===== config.mk =====
export PLATFORM = asap7
export DESIGN_NAME = gbc_display_emitter
export DESIGN_NICKNAME = d
export VERILOG_FILES = /design/src/rtl/gbc_display_emitter.sv
export SDC_FILE = /design/constraint.sdc
export NUM_CORES = 1
export LEC_CHECK = 0
export BUFFER_PORTS_ARGS = -buffer_cell BUFx3_ASAP7_75t_R
export CORE_MARGIN = 1
export CORE_UTILIZATION = 52
export CORNER = BC
export CTS_BUF_LIST = BUFx8_ASAP7_75t_R BUFx16f_ASAP7_75t_R
export CTS_CLUSTER_SIZE = 40
export DETAILED_ROUTE_END_ITERATION = 16
export GPL_TIMING_DRIVEN = 0
export PLACE_DENSITY_LB_ADDON = 0.08
export REMOVE_ABC_BUFFERS = 1
export SLEW_MARGIN = 5
export SYNTH_ARGS = -nofsm -noshare
export SYNTH_HDL_FRONTEND = slang
export SYNTH_SLANG_ARGS = --single-unit

===== constraint.sdc =====
# times in ps, capacitances in fF
create_clock -name i_clk -period 270 [get_ports i_clk]
set_input_delay 27 -clock i_clk [delete_from_list [all_inputs] [get_ports i_clk]]
set_output_delay 27 -clock i_clk [all_outputs]
set_load 1 [all_outputs]

===== src/rtl/gbc_display_emitter.sv =====
`default_nettype none
// ============================================================================
// Module   : gbc_display_emitter
// Brief    : GBC LCD transmitter streaming a VRAM frame as DCLK/CLS/SPS/data.
//            Build option TEST_PATTERN_EN adds i_testPattern (vertical bars).
// Revision : 1.0 - initial release
// ============================================================================
module gbc_display_emitter #(
    parameter int CLK_DIV  = 4,
    parameter int H_PIXELS = 160,
    parameter int V_PIXELS = 144,
    parameter int H_BLANK  = 16,
    parameter int V_BLANK  = 10
) (
    input  logic        i_clk,
    input  logic        i_rst_n,
    input  logic        i_enable,
`ifdef TEST_PATTERN_EN
    input  logic        i_testPattern,
`endif
    input  logic [7:0]  i_vramReadData,
    output logic [14:0] o_vramReadAddr,
    output logic        o_gbcDCLK,
    output logic        o_gbcCLS,
    output logic        o_gbcSPS,
    output logic [2:0]  o_gbcPixelData,
    output logic        o_busy,
    output logic        o_frameDone
);

    localparam logic [2:0]  c_ST_IDLE   = 3'd0;
    localparam logic [2:0]  c_ST_SYNC   = 3'd1;
    localparam logic [2:0]  c_ST_ACTIVE = 3'd2;
    localparam logic [2:0]  c_ST_HBLANK = 3'd3;
    localparam logic [2:0]  c_ST_VBLANK = 3'd4;

    localparam logic [7:0]  c_DIV_LAST  = 8'(CLK_DIV - 1);
    localparam logic [15:0] c_H_LAST    = 16'(H_PIXELS - 1);
    localparam logic [15:0] c_HB_LAST   = 16'(H_BLANK - 1);
    localparam logic [15:0] c_LINE_LAST = 16'(H_PIXELS + H_BLANK - 1);
    localparam logic [15:0] c_V_LAST    = 16'(V_PIXELS - 1);
    localparam logic [15:0] c_VB_LAST   = 16'(V_BLANK - 1);
    localparam logic [14:0] c_ADDR_LAST = 15'(H_PIXELS * V_PIXELS - 1);

    logic [2:0]  r_state;
    logic [7:0]  r_div;
    logic        r_dclk;
    logic        r_cls;
    logic        r_sps;
    logic [2:0]  r_pix;
    logic        r_busy;
    logic        r_frame_done;
    logic [15:0] r_h;
    logic [15:0] r_v;
    logic [14:0] r_addr;

    logic        w_tick;
    logic        w_rise;
    logic        w_fall;
    logic [2:0]  w_nxt_state;
    logic [15:0] w_nxt_h;
    logic [15:0] w_nxt_v;
    logic [2:0]  w_pix;
    logic        w_unused_data;

    assign w_tick = (r_state != c_ST_IDLE) && (r_div == c_DIV_LAST);
    assign w_rise = w_tick && !r_dclk;
    assign w_fall = w_tick && r_dclk;

    // Only the bits carried to the panel are decoded.
    assign w_unused_data = ^{i_vramReadData[6:5], i_vramReadData[3:2], i_vramReadData[0]};

    // Next period's state/counters; applied on the DCLK rising-edge clock.
    always_comb begin
        w_nxt_state = r_state;
        w_nxt_h     = r_h;
        w_nxt_v     = r_v;
        case (r_state)
            c_ST_SYNC: begin
                w_nxt_state = c_ST_ACTIVE;
                w_nxt_h     = 16'd0;
                w_nxt_v     = 16'd0;
            end
            c_ST_ACTIVE: begin
                if (r_h == c_H_LAST) begin
                    w_nxt_state = c_ST_HBLANK;
                    w_nxt_h     = 16'd0;
                end else begin
                    w_nxt_h = r_h + 16'd1;
                end
            end
            c_ST_HBLANK: begin
                if (r_h == c_HB_LAST) begin
                    w_nxt_h = 16'd0;
                    if (r_v == c_V_LAST) begin
                        w_nxt_state = c_ST_VBLANK;
                        w_nxt_v     = 16'd0;
                    end else begin
                        w_nxt_state = c_ST_ACTIVE;
                        w_nxt_v     = r_v + 16'd1;
                    end
                end else begin
                    w_nxt_h = r_h + 16'd1;
                end
            end
            c_ST_VBLANK: begin
                if (r_h == c_LINE_LAST) begin
                    w_nxt_h = 16'd0;
                    if (r_v == c_VB_LAST) begin
                        w_nxt_v     = 16'd0;
                        w_nxt_state = i_enable ? c_ST_SYNC : c_ST_IDLE;
                    end else begin
                        w_nxt_v = r_v + 16'd1;
                    end
                end else begin
                    w_nxt_h = r_h + 16'd1;
                end
            end
            default: w_nxt_state = c_ST_IDLE;
        endcase
    end

    always_comb begin
        w_pix = {i_vramReadData[1], i_vramReadData[4], i_vramReadData[7]};
`ifdef TEST_PATTERN_EN
        if (i_testPattern) begin
            w_pix = w_nxt_h[7:5] ^ {w_nxt_v[3], 2'b00};
        end
`endif
    end

    always_ff @(posedge i_clk or negedge i_rst_n) begin
        if (!i_rst_n) begin
            r_state      <= c_ST_IDLE;
            r_div        <= 8'd0;
            r_dclk       <= 1'b0;
            r_cls        <= 1'b0;
            r_sps        <= 1'b0;
            r_pix        <= 3'd0;
            r_busy       <= 1'b0;
            r_frame_done <= 1'b0;
            r_h          <= 16'd0;
            r_v          <= 16'd0;
            r_addr       <= 15'd0;
        end else begin
            r_frame_done <= 1'b0;
            if (r_state == c_ST_IDLE) begin
                r_div  <= 8'd0;
                r_dclk <= 1'b0;
                if (i_enable) begin
                    // Entering SYNC is itself a DCLK rising edge.
                    r_state <= c_ST_SYNC;
                    r_dclk  <= 1'b1;
                    r_sps   <= 1'b1;
                    r_busy  <= 1'b1;
                    r_h     <= 16'd0;
                    r_v     <= 16'd0;
                end
            end else begin
                r_div <= (r_div == c_DIV_LAST) ? 8'd0 : r_div + 8'd1;
                if (w_fall) begin
                    r_dclk <= 1'b0;
                    // Prefetch the next pixel; the frame is linear so the line wrap is free.
                    if (r_state == c_ST_ACTIVE) begin
                        r_addr <= (r_addr == c_ADDR_LAST) ? 15'd0 : r_addr + 15'd1;
                    end
                end
                if (w_rise) begin
                    r_dclk  <= 1'b1;
                    r_state <= w_nxt_state;
                    r_h     <= w_nxt_h;
                    r_v     <= w_nxt_v;
                    r_sps   <= (w_nxt_state == c_ST_SYNC);
                    r_cls   <= (w_nxt_state == c_ST_ACTIVE);
                    r_pix   <= (w_nxt_state == c_ST_ACTIVE) ? w_pix : 3'd0;
                    if (r_state == c_ST_VBLANK && w_nxt_state != c_ST_VBLANK) begin
                        r_frame_done <= 1'b1;
                        if (w_nxt_state == c_ST_IDLE) begin
                            r_busy <= 1'b0;
                            r_dclk <= 1'b0;
                        end
                    end
                end
            end
        end
    end

    assign o_vramReadAddr = r_addr;
    assign o_gbcDCLK      = r_dclk;
    assign o_gbcCLS       = r_cls;
    assign o_gbcSPS       = r_sps;
    assign o_gbcPixelData = r_pix;
    assign o_busy         = r_busy;
    assign o_frameDone    = r_frame_done;

endmodule
`default_nettype wire


==> summary.txt, run 1 <==
CP Capture Type - flop
Sw Ratio - 0.3573
P per Cell Area - 20450 nW/um^2
P_sw - 0.0004621 W
total track usage - 0.07700
Die ar. - 149.6 um^2
Final Hold Viols - 0
placed cell area - 60.46 um^2
Placement Setup Slack - -15.01 ps
Yosys reg bits - 66
RSZ-0062 raised after global routing - yes
Async S/R FF share, synth - 1.000
IO buf count - 28
largest net degree at the start of global routing - 67
Post-Syn Instances - 362
Worst Hold Class - in2reg
DRT iter0 DRCs - 122
Routed WL per cell - 1.669 um
min cycle time layout - 267.9 ps
wirelength, routed - 898 um
peak supply drop - 7.412 mV
max-capacitance violation count - 0
fin nets - 474
Internal - 0.0008310 W
Root Buffer - BUFx8
vias in the first global route - 3372
Fillers - 552
Initial Util - 0.5341
drt pass-1 iters - 4
routability congestion estimate - 0.5166
num rows - 37
setup TNS - 0 ps
Netlist cell types - 42
die height - 12.23 um
ANT nets after route - 0
DRC viols - 0
Vias - 3613
post-layout util - 0.6200
synth top area cells - DFFASRHQNx1 (46%), OAI21x1 (5.1%), OR3x1 (4.2%)
Slew @ Worst Pin - 165.5 ps
H-tree depth - 3
cell with the most instances after synthesis - DFFASRHQNx1
share of cells above drive strength 1 - 0.2909
Avg Cell Area, Syn - 0.1504 um^2
final setup vio count - 0
chip width - 12.23 um
TritonCTS buffer count - 9
Critical Path RT - 296 ps
CP startpoint kind - flop
vias per cell - 6.716
Logic pwr share - 0.387
io pins - 34
first-pass GRT wire length - 1526 um
routed wl M4 - 76 um
sequential element share of the synthesized area - 0.4594
Finished Cell Area - 63.22 um^2
Setup WS post-layout - 2.071 ps
crit-path max FO - 12
clock network power share - 0.225
Leakage - 31.33 nW
clk sinks - 66
M3 WL post-DR - 432 um
Clock Path Buffers - 2
Hold Worst Slack - 1.654 ps
M2 wire length - 366 um
Top FF cell, synth - DFFASRHQNx1
fin crit share - 0.9923
Slew Limit Fails - 0
YS warnings - 1
top post-synthesis cells by count - DFFASRHQNx1 (66), INVx1 (41), OR3x1 (26)
Max Clk Rate - 3732 MHz
synthesized cell area - 54.46 um^2
Core ar. - 102.0 um^2
Flop pwr share - 0.388
DP HPWL - 634.7 um
# diodes - 0
Yosys top cell area share - 0.4594
Yosys top cell by area - DFFASRHQNx1
Crit Path Class - reg2reg
Area Overhead vs Synth - 16.09%
gr ovfl total - 0
Max-Slew Margin vs Limit - 0.4829
status - completed
Final Skew - 2.339 ps
CTS tree - built
clock transition at the registers of the reported paths - 10 ps
worst-skew pair later-pin latency - 40 ps
CP arrival - 294 ps
sequential cells by signal, indices dropped and copies added, names as in the netlist:
signal and cells:
o_vramReadAddr 15, o_gbcSPS 1, o_gbcDCLK 1, r_state 3, r_div 8, o_gbcCLS 1
o_frameDone 1, r_h 16, o_busy 1, r_v 16, o_gbcPixelData 3
area by class of cell:
type	count	area, um^2	area share
Sequential cell	66	25.02	0.3958
Timing Repair Buffer	37	3.281	0.05189
Tie cell	66	2.887	0.04566
Tap cell	74	2.158	0.03413
Clock buffer	10	1.750	0.02768
Clock inverter	2	0.1021	0.001614
Multi-Input combinational cell	242	26.23	0.4149
Inverter	41	1.793	0.02837
routing by layer:
layer / GRT usage / share of wire
M2: 0.1902 / 0.41
M3: 0.1450 / 0.48
M4: 0.01577 / 0.085
M5: 0.02902 / 0.026
M6: 0 / 0
M7: 0 / 0
worst max-delay path, stage by stage (launching register included):
cell and delay [ps]:
DFFASRHQNx1 56, OR5x1 42, OR3x1 22, OA33x2 41, OR5x1 47, XOR2x2 29
AND2x2 14
stage by stage:
| stage | power, W | instances |
|---|---|---|
| after floorplan | 0.0008873 | 415 |
| after global placement | 0.0009613 | 517 |
| after detailed placement | 0.0009660 | 517 |
| after CTS | 0.001294 | 536 |
| after global routing | 0.001342 | 538 |
| final | 0.001293 | 538 |
logic make-up after synthesis:
logic type / synth area share
XOR/XNOR: 0.05917
other: 0.0008032
AND/OR/NAND/NOR: 0.2884
flip-flops: 0.4594
buffers and inverters: 0.05944
AO/OA/AOI/OAI: 0.1328
path summary, 6_finish.rpt:
kind / from / end / slack [ps] / depth (start not counted)
hold reg to reg: o_vramReadAddr[13] / o_vramReadAddr[13] / 41 / 1
setup reg to reg: r_h[4] / r_h[14] / 2 / 6
hold / removal: i_vramReadData[1] / o_gbcPixelData[2] / 2 / 2
max in group asynchronous: i_rst_n / o_gbcPixelData[1] / 220 / 1
min in group asynchronous: i_rst_n / r_div[6] / 8 / 1
setup / recovery: r_h[4] / r_h[14] / 2 / 6
layout by cell type, fill, tap and decap left out, types with 4 or more instances in the layout:
cell and instances:
NOR2x1 7, AND5x1 5, AO32x1 4, OR5x1 7, BUFx8 10, AO21x1 9
AND2x2 18, XNOR2x2 13, OR2x2 17, NAND2x1 19, OR3x1 26, TIEHIx1 66
OAI21x1 24, BUFx3 35, XOR2x2 6, AOI21x1 5, OR4x1 12, AND3x1 18
OA211x2 13, AND4x1 13, DFFASRHQNx1 66, INVx1 42
timing repair:
item,4_1_cts,5_1_grt
hold buffers,0,1
gates resized for setup,1,1
setup endpoints to repair,9,2
setup buffers,7,1
hold endpoints to repair,0,1
power groups by stage:
stage	Combinational [W]	Clock (W)	Sequential (W)
6_report	0.000500	0.000291	0.000502
5_1_grt	0.000523	0.000308	0.000511
4_1_cts	0.000493	0.000296	0.000504
3_5_place_dp	0.000432	0	0.000534
3_3_place_gp	0.000429	0	0.000532
2_1_floorplan	0.000369	0	0.000519
No activity file was read; power rests on OpenSTA's default activity.
==> run 2: changes to the inputs <==
- MAX_ROUTING_LAYER: default -> M5
==> run 2 against run 1 <==
Against the previous run: register-to-register slack about the same; wire length down 0.22%; first-iteration DRC count up 3.3%; combinational power about the same; clock skew down 0.12 ps; setup slack better by 0.88 ps; power about the same.
==> summary.txt, run 2 (synthesis results as in run 1) <==
total track usage - 0.1004
Critical Path RT - 296 ps
status - completed
placed cells - 517
num rows - 37
Area Overhead vs Synth - 15.96%
Max-Slew Margin vs Limit - 0.4992
Vias - 3607
drt pass-1 iters - 4
clock transition at the registers of the reported paths - 10 ps
Logic pwr share - 0.386
peak supply drop - 7.427 mV
clk sinks - 66
worst reg2reg startpoint - r_h[4]
largest net degree at the start of global routing - 67
die height - 12.23 um
routed wl M4 - 71 um
Placement Setup Slack - -15.07 ps
fin nets - 473
min cycle time layout - 267.0 ps
IO buf count - 28
crit-path max FO - 12
CP arrival - 293 ps
max-capacitance violation count - 0
ANT nets after route - 0
P per Cell Area - 20470 nW/um^2
Routed WL per cell - 1.669 um
vias per cell - 6.717
placed cell area - 60.46 um^2
M3 WL post-DR - 430 um
post-route insts no fill - 537
routability congestion estimate - 0.5610
Die ar. - 149.6 um^2
fin crit share - 0.9891
final setup vio count - 0
Slew @ Worst Pin - 160.3 ps
DRC viols - 0
Initial Util - 0.5341
CP Capture Type - flop
gr ovfl total - 0
Max Clk Rate - 3745 MHz
Hold Buf Count CTS - 0
Core ar. - 102.0 um^2
CP startpoint kind - flop
most frequent cells in the layout - DFFASRHQNx1 (66), TIEHIx1 (66), INVx1 (42)
P_sw - 0.0004616 W
R2R Setup Slk - 3 ps
Internal - 0.0008308 W
H-tree depth - 3
Leakage - 31.29 nW
# diodes - 0
Slew Limit Fails - 0
M2 wire length - 370 um
clock network power share - 0.225
vias in the first global route - 3366
share of cells above drive strength 1 - 0.2894
chip width - 12.23 um
post-layout util - 0.6193
WHS Path Cells - 2
Clock Path Buffers - 2
Worst Min Path Start - i_vramReadData[1]
Sw Ratio - 0.3572
Final Skew - 2.216 ps
Root Buffer - BUFx8
TritonCTS buffer count - 9
Worst Hold Class - in2reg
DRT iter0 DRCs - 126
worst-skew pair later-pin latency - 39 ps
FF-to-FF End - r_h[14]
hold worst-path end - o_gbcPixelData[2]
first-pass GRT wire length - 1527 um
Crit Path Class - reg2reg
io pins - 34
RSZ-0062 raised after global routing - yes
r2r worst-path depth - 6
Finished Cell Area - 63.15 um^2
Setup WS post-layout - 2.952 ps
wirelength, routed - 896 um
Final Hold Viols - 0
DP HPWL - 634.7 um
CTS tree - built
Flop pwr share - 0.389
[run 2: worst max-delay path by stage]
stage | from | endpoint | slack [ps]
floorplan | r_state[0] | r_h[14] | -1
global route | r_h[4] | r_h[14] | -3
CTS | r_h[0] | r_h[14] | 0.2
detailed placement | r_state[0] | r_h[14] | -15
finish | r_h[4] | r_h[14] | 3
global placement | r_state[0] | r_h[14] | -16
[run 2: repair_timing]
action	CTS	global route
resized for setup	1	1
setup buffers	7	1
setup endpoints to repair	10	2
hold endpoints to repair	0	0
[run 2: worst max-delay path, stage by stage (launching register included)]
cell and delay, ps:
DFFASRHQNx1 56, OR5x1 42, OR3x1 22, OA33x2 41, OR5x1 47, XOR2x2 29, AND2x2 14
[run 2: layout make-up]
class,count,area [um^2]
clock inverters,2,0.1021
tie cells,66,2.887
inverters,41,1.793
repair buffers,36,3.208
well taps,74,2.158
multi-input cells,242,26.23
fillers,551,38.81
clock buffers,10,1.750
flip-flops and latches,66,25.02
[run 2: metrics by stage]
step                setup TNS, ps  power (W)  hold slack [ps]
floorplan                  -1.306  0.0008873            10.10
global placement           -37.83  0.0009613            39.98
detailed placement         -35.49  0.0009660            40.25
CTS                             0   0.001294           0.7302
global route               -2.783   0.001341         0.001936
finish                          0   0.001293            1.804
[run 2: metal layers]
| metal | share of wire | vias to the layer above | track usage |
|---|---|---|---|
| M6 | 0 | 0 | - |
| M5 | 0.027 | 0 | 0.02957 |
| M4 | 0.079 | 22 | 0.01524 |
| M7 | 0 | - | - |
| M1 | - | 1404 | - |
| M2 | 0.41 | 2028 | 0.1904 |
| M3 | 0.48 | 153 | 0.1448 |
[run 2: power by group through the flow]
stage          Clock [W]  Sequential (W)  Combinational, W
3_5_place_dp           0        0.000534          0.000432
2_1_floorplan          0        0.000519          0.000369
4_1_cts         0.000296        0.000504          0.000493
6_report        0.000291        0.000502          0.000499
5_1_grt         0.000308        0.000511          0.000523
3_3_place_gp           0        0.000532          0.000429
==> run 3: changes to the inputs <==
- CORE_UTILIZATION: 52 -> 50
- SKIP_CTS_REPAIR_TIMING: default -> 1
==> run 3 against run 2 <==
Against the previous run: cell count rose by 2.4%; register-to-register slack worse by 3 ps; flip-flop and latch count did not move; wire length increased by 1.9%; combinational power increased by 1%; clock power grew 15%; critical endpoint unchanged.
==> summary.txt, run 3 (synthesis results as in run 1) <==
Sequential Area - 25.02 um^2
placed cell area - 60.52 um^2
Vias - 3669
num rows - 38
Critical Path RT - 296 ps
Core ar. - 106.4 um^2
DP HPWL - 634.7 um
Clock Path Buffers - 2
r2r worst-path depth - 6
Max-Slew Margin vs Limit - 0.5033
status - completed
largest net degree at the start of global routing - 67
vias in the first global route - 3337
chip width - 12.44 um
Finished Cell Area - 64.31 um^2
clock transition at the registers of the reported paths - 11 ps
Tot Pwr - 0.001343 W
crit-path cells - OR5x1 -> OR3x1 -> OA33x2 -> OR5x1 -> XOR2x2 -> AND2x2
Final Skew - 2.893 ps
routability congestion estimate - 0.5593
share of cells above drive strength 1 - 0.3059
RSZ-0062 raised after global routing - yes
worst stage delay on the critical path - 56 ps
M2 wire length - 380 um
gr ovfl total - 0
hold worst-path end - o_busy
M3 WL post-DR - 447 um
io pins - 34
TritonCTS buffer count - 9
worst reg2reg startpoint - r_h[4]
min cycle time layout - 269.8 ps
Max Clk Rate - 3706 MHz
wirelength, routed - 913 um
Slew Limit Fails - 0
Root Buffer - BUFx8
Slew @ Worst Pin - 158.9 ps
FF-to-FF End - r_h[14]
crit-path max FO - 12
vias per cell - 6.671
fin nets - 480
R2R Setup Slk - 0.2 ps
drt pass-1 iters - 4
Worst Hold Class - in2reg
clk sinks - 66
# diodes - 0
Leakage - 32.54 nW
IO buf count - 28
fin crit share - 0.9994
DR top layer - M5
WHS Path Cells - 3
peak supply drop - 7.191 mV
worst-skew pair later-pin latency - 41 ps
CTS tree - built
die height - 12.44 um
routed wl M4 - 65 um
Most Frequent Cell on Critical Path - OR5x1
most frequent cells in the layout - DFFASRHQNx1 (66), TIEHIx1 (66), INVx1 (42)
max-capacitance violation count - 0
CP arrival - 296 ps
Routed WL per cell - 1.660 um
CP max stage cell - DFFASRHQNx1
Fillers - 581
P per Cell Area - 20890 nW/um^2
Worst Min Path Start - i_enable
Initial Util - 0.5119
first-pass GRT wire length - 1503 um
ANT nets after route - 0
total track usage - 0.09859
CP Capture Type - flop
multi-input logic area - 26.23 um^2
CP startpoint kind - flop
Crit Path Class - reg2reg
final setup vio count - 0
DRT iter0 DRCs - 90
Area Overhead vs Synth - 18.10%
Die ar. - 154.7 um^2
H-tree depth - 3
Final Hold Viols - 0
DRC viols - 0
[run 3: cell types whose count changed in the layout (fill, tap and decap cells not counted), sizes merged]
| cell | change |
|---|---|
| BUF | +8 |
| INV | +3 |
[run 3: power by group]
part	internal, W	total, W	switching (W)	leakage [nW]
Clock	0.000192	0.000335	0.000144	1.90
Combinational	0.000270	0.000504	0.000233	23.6
Sequential	0.000398	0.000504	0.000107	7.00
[run 3: how the worst max path moves through the flow]
stage / endpoint / slack, ps / startpoint
CTS: r_h[14] / -19 / r_state[0]
finish: r_h[14] / 0.2 / r_h[4]
global placement: r_h[14] / -16 / r_state[0]
detailed placement: r_h[14] / -17 / r_state[0]
global route: r_h[14] / -5 / r_h[4]
floorplan: r_h[14] / -1 / r_state[0]
[run 3: layout make-up]
type                       count  share of cell area
clock buffer                  11             0.02993
clock inverter                 5            0.005441
inverter                      41             0.02788
multi-input combinational    242              0.4078
sequential                    66              0.3890
tap                           76             0.03446
tie                           66             0.04489
timing repair buffer          43             0.06053
[run 3: per-layer routing]
| metal | track usage | vias to the layer above |
|---|---|---|
| M1 | - | 1422 |
| M2 | 0.1772 | 2085 |
| M3 | 0.1454 | 142 |
| M4 | 0.02632 | 20 |
| M5 | 0.02314 | 0 |
| M6 | - | 0 |
| M7 | - | - |
[run 3: worst max-delay path: cells and delay by family (launching register included)]
| kind | cells | cell delay, ps |
|---|---|---|
| AOI/OAI and AO/OA | 1 | 42 |
| xor gates and xnor gates | 1 | 29 |
| DFF | 1 | 56 |
| and+or+nand+nor | 4 | 127 |
[run 3: stage by stage]
step	worst slack [ps]	setup TNS [ps]	instances	hold slack, ps	util
finish	0.1521	0	550	8.799	0.6046
global route	-4.660	-4.660	550	8.303	0.6046
CTS	-18.62	-52.22	535	-0.6907	0.5903
detailed placement	-16.74	-42.19	519	39.17	0.5689
global placement	-15.70	-36.07	519	39.78	0.5689
floorplan	-1.306	-1.306	415	10.10	-
